$ cat src/rtl/core_pkg.sv
// Types and defaults shared by the decode, ID/EX and execute stages.
package core_pkg;

   localparam int XLEN_DEF = 32;
   localparam int REGW_DEF = 5;

   typedef struct packed {
      logic [1:0] aluOp;
      logic       branch;
      logic       memWrite;
      logic       regWrite;
      logic       memToReg;
      logic       aluSRC;
      logic       memRead;
   } ctrl_t;

   localparam ctrl_t CTRL_NOP = '0;

endpackage

$ cat src/rtl/sat_counter.sv
// Saturating up-counter with hold; hold wins over inc, reset wins over both.
module sat_counter #(
   parameter int CNTW = 16
) (
   input  logic            clk,
   input  logic            reset,
   input  logic            inc,
   input  logic            hold,
   output logic [CNTW-1:0] count
);

   logic [CNTW-1:0] count_q;
   logic [CNTW-1:0] count_d;

   always_comb begin
      count_d = count_q;
      if (!hold && inc && !(&count_q)) begin
         count_d = count_q + 1'b1;
      end
   end

   always_ff @(posedge clk) begin
      if (reset) begin
         count_q <= '0;
      end else begin
         count_q <= count_d;
      end
   end

   assign count = count_q;

endmodule

$ cat src/rtl/id_ex_reg.sv
// ID/EX pipeline register: captures the gated control bundle and operands,
// with stall/flush handling and a saturating count of bubbles entering EX.
module id_ex_reg
   import core_pkg::*;
#(
   parameter int XLEN = XLEN_DEF,
   parameter int REGW = REGW_DEF,
   parameter int CNTW = 16
) (
   input  logic            clk,
   input  logic            reset,
   input  logic            stall,
   input  logic            flush,
   input  logic            idBubble,
   input  logic [1:0]      idAluOp,
   input  logic            idBranch,
   input  logic            idMemWrite,
   input  logic            idRegWrite,
   input  logic            idMemToReg,
   input  logic            idAluSRC,
   input  logic            idMemRead,
   input  logic [XLEN-1:0] idPc,
   input  logic [XLEN-1:0] idRs1Data,
   input  logic [XLEN-1:0] idRs2Data,
   input  logic [XLEN-1:0] idImm,
   input  logic [REGW-1:0] idRs1,
   input  logic [REGW-1:0] idRs2,
   input  logic [REGW-1:0] idRd,
   input  logic [2:0]      idFunct3,
   input  logic            idFunct7b5,
   output logic [1:0]      exAluOp,
   output logic            exBranch,
   output logic            exMemWrite,
   output logic            exRegWrite,
   output logic            exMemToReg,
   output logic            exAluSRC,
   output logic            exMemRead,
   output logic [XLEN-1:0] exPc,
   output logic [XLEN-1:0] exRs1Data,
   output logic [XLEN-1:0] exRs2Data,
   output logic [XLEN-1:0] exImm,
   output logic [REGW-1:0] exRs1,
   output logic [REGW-1:0] exRs2,
   output logic [REGW-1:0] exRd,
   output logic [2:0]      exFunct3,
   output logic            exFunct7b5,
   output logic            exValid,
   output logic [CNTW-1:0] bubbleCnt
);

   ctrl_t           id_ctrl;
   ctrl_t           ctrl_q;
   logic [XLEN-1:0] pc_q, rs1_data_q, rs2_data_q, imm_q;
   logic [REGW-1:0] rs1_q, rs2_q, rd_q;
   logic [2:0]      funct3_q;
   logic            funct7b5_q;
   logic            valid_q;
   logic            bubble_inc;
   logic            cnt_hold;

   // Control arrives already gated by the decode mux; no re-gating here.
   assign id_ctrl = '{aluOp:    idAluOp,
                      branch:   idBranch,
                      memWrite: idMemWrite,
                      regWrite: idRegWrite,
                      memToReg: idMemToReg,
                      aluSRC:   idAluSRC,
                      memRead:  idMemRead};

   always_ff @(posedge clk) begin
      if (reset || flush) begin
         ctrl_q     <= CTRL_NOP;
         pc_q       <= '0;
         rs1_data_q <= '0;
         rs2_data_q <= '0;
         imm_q      <= '0;
         rs1_q      <= '0;
         rs2_q      <= '0;
         rd_q       <= '0;
         funct3_q   <= '0;
         funct7b5_q <= 1'b0;
         valid_q    <= 1'b0;
      end else if (!stall) begin
         ctrl_q     <= id_ctrl;
         pc_q       <= idPc;
         rs1_data_q <= idRs1Data;
         rs2_data_q <= idRs2Data;
         imm_q      <= idImm;
         rs1_q      <= idRs1;
         rs2_q      <= idRs2;
         rd_q       <= idRd;
         funct3_q   <= idFunct3;
         funct7b5_q <= idFunct7b5;
         valid_q    <= ~idBubble;
      end
   end

   // A flush always counts, even against a stall; a decode bubble counts only when loaded.
   assign bubble_inc = flush | (~stall & idBubble);
   assign cnt_hold   = stall & ~flush;

   sat_counter #(.CNTW(CNTW)) u_bubble_cnt (
      .clk   (clk),
      .reset (reset),
      .inc   (bubble_inc),
      .hold  (cnt_hold),
      .count (bubbleCnt)
   );

   assign exAluOp    = ctrl_q.aluOp;
   assign exBranch   = ctrl_q.branch;
   assign exMemWrite = ctrl_q.memWrite;
   assign exRegWrite = ctrl_q.regWrite;
   assign exMemToReg = ctrl_q.memToReg;
   assign exAluSRC   = ctrl_q.aluSRC;
   assign exMemRead  = ctrl_q.memRead;
   assign exPc       = pc_q;
   assign exRs1Data  = rs1_data_q;
   assign exRs2Data  = rs2_data_q;
   assign exImm      = imm_q;
   assign exRs1      = rs1_q;
   assign exRs2      = rs2_q;
   assign exRd       = rd_q;
   assign exFunct3   = funct3_q;
   assign exFunct7b5 = funct7b5_q;
   assign exValid    = valid_q;

endmodule

$ cat config.mk
export PLATFORM = ihp-sg13g2
export DESIGN_NAME = id_ex_reg
export DESIGN_NICKNAME = d
export VERILOG_FILES = /design/src/rtl/core_pkg.sv /design/src/rtl/sat_counter.sv /design/src/rtl/id_ex_reg.sv
export SDC_FILE = /design/constraint.sdc
export NUM_CORES = 1
export LEC_CHECK = 0
export ABC_AREA = 1
export ABC_CLOCK_PERIOD_IN_PS = 2100
export BUFFER_PORTS_ARGS = -buffer_cell sg13g2_buf_2
export CORE_ASPECT_RATIO = 0.75
export CORE_UTILIZATION = 32
export DETAILED_ROUTE_END_ITERATION = 8
export SLEW_MARGIN = 25
export SYNTH_ARGS = -nofsm -noshare
export SYNTH_HDL_FRONTEND = slang
export SYNTH_HIERARCHICAL = 1
export SYNTH_SLANG_ARGS = --single-unit
$ cat constraint.sdc
create_clock -name clk -period 2.1 [get_ports clk]
set_input_delay 0.21 -clock clk [delete_from_list [all_inputs] [get_ports clk]]
set_output_delay 0.21 -clock clk [all_outputs]
set_load 0.01 [all_outputs]
-- Word level (Yosys, flattened, before mapping)
Cells that the tools add are included.
- bits of input ports: 160
- output and inout port bits: 172
- bits in registers: 172
- logic and storage cells: 31
- add/sub/neg operators: 1
- bitwise logic cells: 6
- reductions and logical operators: 6
- operator list (operator ; number):
    16-bit by 1-bit adder with 16-bit output, second input constant ; 1
    16-bit AND reduction ; 1
    1-bit NOT ; 3
    1-bit AND ; 2
    1-bit logical AND ; 2
    1-bit logical NOT ; 2
    1-bit logical OR ; 1
    1-bit OR ; 1

-- Longest topological paths before layout
Gate-level depths: netlist (run 1).
- depth after elaboration: 5
- mapped depth: 12
- gate-level depth less buffers: 11

-- By module
Netlist (run 1), hierarchy kept.
- modules (own cells, without submodules) (module ; cells an instance ; area each (µm²) ; times used ; seq. area each (µm²)):
    id_ex_reg ; 1148 ; 16478.4 ; 1 ; 7642.3
    sat_counter ; 121 ; 1839.8 ; 1 ; 783.8

-- Worst setup path after synthesis (run 1)
No wires, ideal clock.
- kind: register to register
- start: register u_bubble_cnt.count_q[0] (netlist: u_bubble_cnt/count[0])
- end: register u_bubble_cnt.count_q[0] (netlist: u_bubble_cnt/count[0])
- arrival time: 1541 ps
- library setup time: 118 ps
- path slack: 441 ps
- required time: 1982 ps
- path buffers: 1
- period minus slack after synthesis: 1659 ps
- cell stages (with the launch flop): 13
- cell sequence: dfrbpq_1 > nand2_2 > nor3_2 > nand4_1 > nor3_2 > nand4_1 > nor3_2 > nand3_1 > buf_4 > nand2_2 > inv_8 > nor2_2 > nor2_2
- longest elaborated chain between the ends: 3
- elaborated cells on any way between the ends: 4
- those cells by class: 1 x add/sub; 3 x reduce/logical
- ends and longest elaborated chain (what ; RTL line ; source):
    start, declared ; sat_counter.sv:12 ; logic [CNTW-1:0] count_q;
    start signal, assigned ; sat_counter.sv:26 ; count_q <= count_d;
    parallel branches: the longest is 3 deep, another holds 16-bit by 1-bit adder with 16-bit output ; - ;
Parallel ways; which one is timed is not known.
A chain may end at the register's enable or synchronous reset.

-- Final worst setup path (run 1)
- start: register u_bubble_cnt.count_q[0] (netlist: u_bubble_cnt/count[0])
- end: register u_bubble_cnt.count_q[5] (netlist: u_bubble_cnt/count[5])
The elaborated chain is that of the path after synthesis.

==> results of run 1 <==
worst max path at each step:
stage,startpoint,endpoint,depth (start not counted)
CTS,u_bubble_cnt/count[0],u_bubble_cnt/count[5],12
detailed placement,u_bubble_cnt/count[0],u_bubble_cnt/count[5],12
finish,u_bubble_cnt/count[0],u_bubble_cnt/count[5],13
global placement,u_bubble_cnt/count[0],u_bubble_cnt/count[5],12
global route,u_bubble_cnt/count[0],u_bubble_cnt/count[5],13
floorplan,u_bubble_cnt/count[0],u_bubble_cnt/count[0],12
cells by family after synthesis:
family,after synthesis,share of synthesized area
buffers and inverters,379,0.1707
xor gates and xnor gates,11,0.008716
DFF,172,0.4600
other,2,0.0007924
AOI/OAI and AO/OA,8,0.004059
and+or+nand+nor,697,0.3558
synthesized netlist by cell type (all sizes together):
library cell,count
nand2,490
tiehi,2
a21oi,5
nor3,3
xnor2,11
nand2b,2
o21ai,2
nand3,18
nand4,2
a22oi,1
dfrbpq,172
nor2b,157
buf,57
inv,322
nor2,25
metal layers:
metal / share of wire / up-vias / track usage / wire, um
Metal1: - / 4702 / - / -
Metal2: 0.51 / 3418 / 0.1529 / 20220
Metal3: 0.48 / 50 / 0.1239 / 18950
Metal4: 0.0062 / 2 / 0 / 246
Metal5: 0.00018 / - / 0 / 7
power breakdown:
part	internal (mW)	switching, mW
logic	0.412	0.430
registers	4.60	0.0564
clock network	2.28	1.13
final cells by class:
| cell class | count | area, um2 | area share |
|---|---|---|---|
| Clock inverter | 12 | 65.32 | 0.002755 |
| Clock buffer | 49 | 1504 | 0.06344 |
| Timing Repair Buffer | 439 | 3941 | 0.1662 |
| Sequential cell | 172 | 8426 | 0.3554 |
| Tie cell | 172 | 1248 | 0.05265 |
| Multi-Input combinational cell | 716 | 6751 | 0.2848 |
| Inverter | 322 | 1773 | 0.07477 |
critical path: stages (launching register included):
cell and delay (ns):
dfrbpq_1 0.25, nand2_2 0.08, nor3_2 0.11, nand4_1 0.11
buf_2 0.11, nor3_2 0.08, nand4_1 0.21, nor3_2 0.16
nand3_1 0.14, buf_1 0.16, buf_1 0.16, nand3_1 0.07
nand2_1 0.06, nor2_1 0.06
flip-flops by register name, summed over array words and instances (netlist names):
signal	cells
exImm	32
exPc	32
exRs1Data	32
exRs2Data	32
u_bubble_cnt/count	16
exRd	5
exRs1	5
exRs2	5
exFunct3	3
exAluOp	2
exAluSRC	1
exBranch	1
exFunct7b5	1
exMemRead	1
exMemToReg	1
exMemWrite	1
exRegWrite	1
exValid	1
timing repair:
action	CTS	global route
gates resized for setup	0	0
hold buffers	9	1
setup buffers	0	4
endpoints found under the hold margin	13	1
endpoints found under the setup margin	0	8
through the flow:
step	instance area (um2)	worst slack (ns)	total power, mW	setup TNS [ns]	std cells
after floorplan	19550	0.4409	5.286	0	1439
after global placement	21930	0.2393	5.520	0	1805
after detailed placement	21950	0.1641	5.532	0	1807
after CTS	23660	0.1418	9.000	0	1877
after global routing	23710	-0.01964	9.267	-0.02372	1882
final	23710	0.2131	8.907	0	1882
==> results.ini, run 1 <==
[outcome]
status = finished, violations left
violations = fanout limit

[floorplan]
die_h_um = 242.2
rows = 54
num_tap_cells = 0
core_um2 = 56340
fp.dieArea_um2 = 75390
start_util = 0.3252
io_pins = 332
die_x_um = 311.3

[placed_design]
place_congestion = 0.5940
io_buffers = 331
dp_hpwl_um = 32370

[finish]
utilization = 0.4208
layout_common_cells = buf_2 (345), nand2_1 (343), inv_1 (331)
final_common_cell = buf_2
antennaDiodeCount = 0
area_growth_pct = 29.43
post_route_cells_drive_above_1_share = 0.3762
nFillCells = 3539
fin_nets = 2032

[drt]
via_per_inst = 4.342
post_drt_wl_per_cell_um = 20.95
drtAntennaViolNets = 0
drt_iter0_drc = 272
vias = 8172
drc = 0
wl_um = 39420
first_pass_iters = 6

[grt]
grt_pass1_vias = 8934
grt_max_degree = 17
grt_first_pass_wirelength_um = 60300
grt_usage = 0.06857
overflow = 0
antenna_found_initial = 0

[clock_network]
cts_tree = built
cts.path.max_buffers = 3
clock_sinks = 172
cts-root-buf = buf_8
worstSkewPairLatency_ns = 0.38
cts_buffers = 49
h-tree-depth = 5
clk_pin_slew_worst_paths_ns = 0.03

[setup_path]
crit_required_ns = 2.36
r2r_cells = 13
cp_max_fo = 8
reg2reg_slack_ns = 0.21
end_kind = register
crit_type = reg2reg
r2r_start = u_bubble_cnt/count[0]
critPathArrivalTime_ns = 2.15
critPathLaunchType = register
reg2reg_to = u_bubble_cnt/count[5]

[sta]
hold_viol = 0
period_share = 0.8985
skew_ns = 0.002880
period_needed_ns = 1.887
tightestPinTransition_ns = 0.3068
slew_violations = 0
max_freq_mhz = 530.0
fanout_violations = 1
hold_slack_ns = 0.05888
setup_viol_count_final = 0
slew_headroom = 0.8776

[min_path]
hold_path_class = in2reg
min-delay-start = idRs1[4]
hold_depth = 4
worstHoldEndpoint = exRs1[4]

[synthesis]
synthTopCellsByArea = dfrbpq_1 (46%), nand2_1 (14%), nor2b_2 (9.7%)
syn_area_per_cell_um2 = 14.44
synth-seq-cells = 172
synth_cells = 1269
yosysTopAreaCellShare = 0.4600
ys_seq_area_frac = 0.4600
synth_area_um2 = 18320
synth_cell_types = 25
synth_warnings = 4
synth_largest_area_cell = dfrbpq_1

[pwr]
leakage_nw = 2175
vdd_drop_max_v = 0.007004
powerDensity_nw_per_um2 = 375.7

[flow_run]
maxCapViolCount = 0

(Power assumes the default switching activity.)
==> run 2: changes to the inputs <==
--- a/config.mk
+++ b/config.mk
@@ -11,6 +11,7 @@
 export CORE_ASPECT_RATIO = 0.75
 export CORE_UTILIZATION = 32
 export DETAILED_ROUTE_END_ITERATION = 8
+export SETUP_SLACK_MARGIN = 0.5
 export SLEW_MARGIN = 25
 export SYNTH_ARGS = -nofsm -noshare
 export SYNTH_HDL_FRONTEND = slang
==> run 2 against run 1 <==
The flow still finishes with violations (fanout limit). Combinational power increased by 0.7%. Clock-buffer cell count unchanged. Critical path depth increased by 10. Global-route usage increased by 0.14 points. Power decreased by 0.10%. Clock skew increased by 0.0028 ns.
==> results.ini, run 2 (synthesized netlist as in run 1, its figures left out) <==
[sta]
tightestPinTransition_ns = 0.2681  ; -0.03874 ns
period_share = 0.8033  ; -0.09527
max_freq_mhz = 592.8  ; +12%
hold_viol = 0  ; unchanged
slew_headroom = 0.8931  ; +0.01545
fanout_violations = 1  ; unchanged
setup_viol_count_final = 0  ; unchanged
skew_ns = 0.005709  ; +0.002829 ns
fin_setup_tns_ns = 0  ; unchanged
rsz0062_at_grt = yes
period_needed_ns = 1.687  ; -0.2001 ns
slew_violations = 0  ; unchanged

[drt]
wl_um = 40300  ; +2.2%
wl_metal2_um = 21520  ; +6.4%
post_drt_wl_per_cell_um = 21.23  ; +1.4%
drtAntennaViolNets = 0  ; unchanged
drt_iter0_drc = 339  ; +25%
first_pass_iters = 4  ; -2
wl_metal3_um = 18550  ; -2.1%
wl_metal4_um = 229  ; -6.9%
drc = 0  ; unchanged
via_per_inst = 4.318  ; -0.55%
vias = 8196  ; +0.29%

[setup_path]
cp_max_fo = 2  ; -6
reg2reg_slack_ns = 0.41  ; +0.20 ns
crit_type = reg2reg
critPathLaunchType = register
crit_required_ns = 2.37  ; about the same
critPathArrivalTime_ns = 1.95  ; -0.20 ns
end_kind = register

[outcome]
status = finished, violations left
violations = fanout limit

[floorplan]
io_pins = 332  ; unchanged
die_h_um = 242.2  ; unchanged
rows = 54  ; unchanged
num_tap_cells = 0  ; unchanged
core_um2 = 56340  ; unchanged
die_x_um = 311.3  ; unchanged
start_util = 0.3252  ; unchanged
fp.dieArea_um2 = 75390  ; unchanged

[finish]
layout_common_cells = nand2_1 (340), buf_2 (340), inv_1 (331)
design_area_um2 = 23800  ; +0.40%
antennaDiodeCount = 0  ; unchanged
nFillCells = 3649  ; +3.1%
area_growth_pct = 29.94
fin_nets = 2048  ; +0.79%
finalNonFillerCells = 1898  ; +0.85%
post_route_cells_drive_above_1_share = 0.3757  ; -0.0005369

[min_path]
hold_path_class = in2reg

[placed_design]
place_congestion = 0.5872  ; -1.1%
placed_cell_area_um2 = 21880  ; -0.30%
dp_hpwl_um = 32890  ; +1.6%
place_inst = 1800  ; -0.39%
io_buffers = 331  ; unchanged

[clock_network]
cts-root-buf = buf_8
cts.path.max_buffers = 3  ; unchanged
cts_tree = built
clock_sinks = 172  ; unchanged
clk_pin_slew_worst_paths_ns = 0.03  ; about the same
cts_buffers = 49  ; unchanged
worstSkewPairLatency_ns = 0.38  ; about the same
h-tree-depth = 5  ; unchanged

[grt]
overflow = 0  ; unchanged
grt_first_pass_wirelength_um = 61330  ; +1.7%
antenna_found_initial = 0  ; unchanged
grt_pass1_vias = 8947  ; +0.15%
grt_usage = 0.06997  ; +0.001395
grt_max_degree = 17  ; unchanged

[pwr]
leakage_nw = 2144  ; -1.4%
p_total_mw = 8.898  ; -0.10%
powerDensity_nw_per_um2 = 373.8  ; -0.50%
vdd_drop_max_v = 0.01141  ; +63%

[flow_run]
maxCapViolCount = 0  ; unchanged

-- run 2: cell types whose count changed in the layout (fill, tap and decap cells not counted), sizes merged --
cell / previous run / this run
buf: 478 / 503
dlygate4sd3: 10 / 1
-- run 2: final cells by class --
cell class                 count  area (um2)  share of cell area
clock buffer                  49        1504             0.06319
sequential                   172        8433              0.3543
multi-input combinational    716        6768              0.2843
inverter                     322        1773             0.07447
timing repair buffer         455        4012              0.1685
clock inverter                12       65.32            0.002744
tie                          172        1248             0.05244
-- run 2: repair_timing --
item | in CTS | in global routing
resized for setup | 6 | 6
hold buffers | 1 | 0
gates cloned | 0 | 0
hold endpoints to repair | 3 | 0
setup endpoints to repair | 14 | 16
setup buffers | 31 | 5
pin swaps | 8 | 7
-- run 2: critical path, stage by stage, from the launching register on --
cell      delay [ns]
dfrbpq_2        0.19
nand2_2         0.04
buf_1           0.07
buf_1           0.07
buf_1           0.06
buf_1           0.07
buf_1           0.07
buf_1           0.06
buf_1           0.06
buf_1           0.06
buf_1           0.06
buf_1           0.07
buf_1           0.06
buf_1           0.06
buf_1           0.06
buf_1           0.06
buf_1           0.07
buf_1           0.06
buf_1           0.07
nand2_1         0.05
nand2_1         0.03
nand3_1         0.09
nand2_2         0.05
nor2_2          0.03
-- run 2: metrics by stage --
step,hold WS [ns],util,setup WS [ns]
finish,0.05754,0.4225,0.4131
global route,0.02283,0.4225,0.2565
CTS,0.01933,0.4214,0.4954
detailed placement,0.3180,0.3884,0.1561
global placement,0.3057,0.3884,0.2670
floorplan,0.2627,-,0.4902
-- run 2: metal layers --
layer | vias to the layer above | share of wire | GRT usage
Metal1 | 4743 | - | -
Metal4 | 0 | 0.0057 | 0
Metal5 | - | 0 | 0
Metal3 | 50 | 0.46 | 0.1208
Metal2 | 3403 | 0.53 | 0.1632
-- run 2: final timing paths --
path                               from               endpoint  cells past startpoint
setup reg to reg  u_bubble_cnt/count[1]  u_bubble_cnt/count[2]                     23
setup / recovery  u_bubble_cnt/count[1]  u_bubble_cnt/count[2]                     23
hold reg to reg   u_bubble_cnt/count[3]  u_bubble_cnt/count[3]                      2
hold / removal                 idRs1[4]               exRs1[4]                      4
-- run 2: report_power, final --
part           internal, mW  switching [mW]
combinational         0.412           0.437
clock                  2.28            1.11
sequential             4.60          0.0559
total                  7.29            1.60
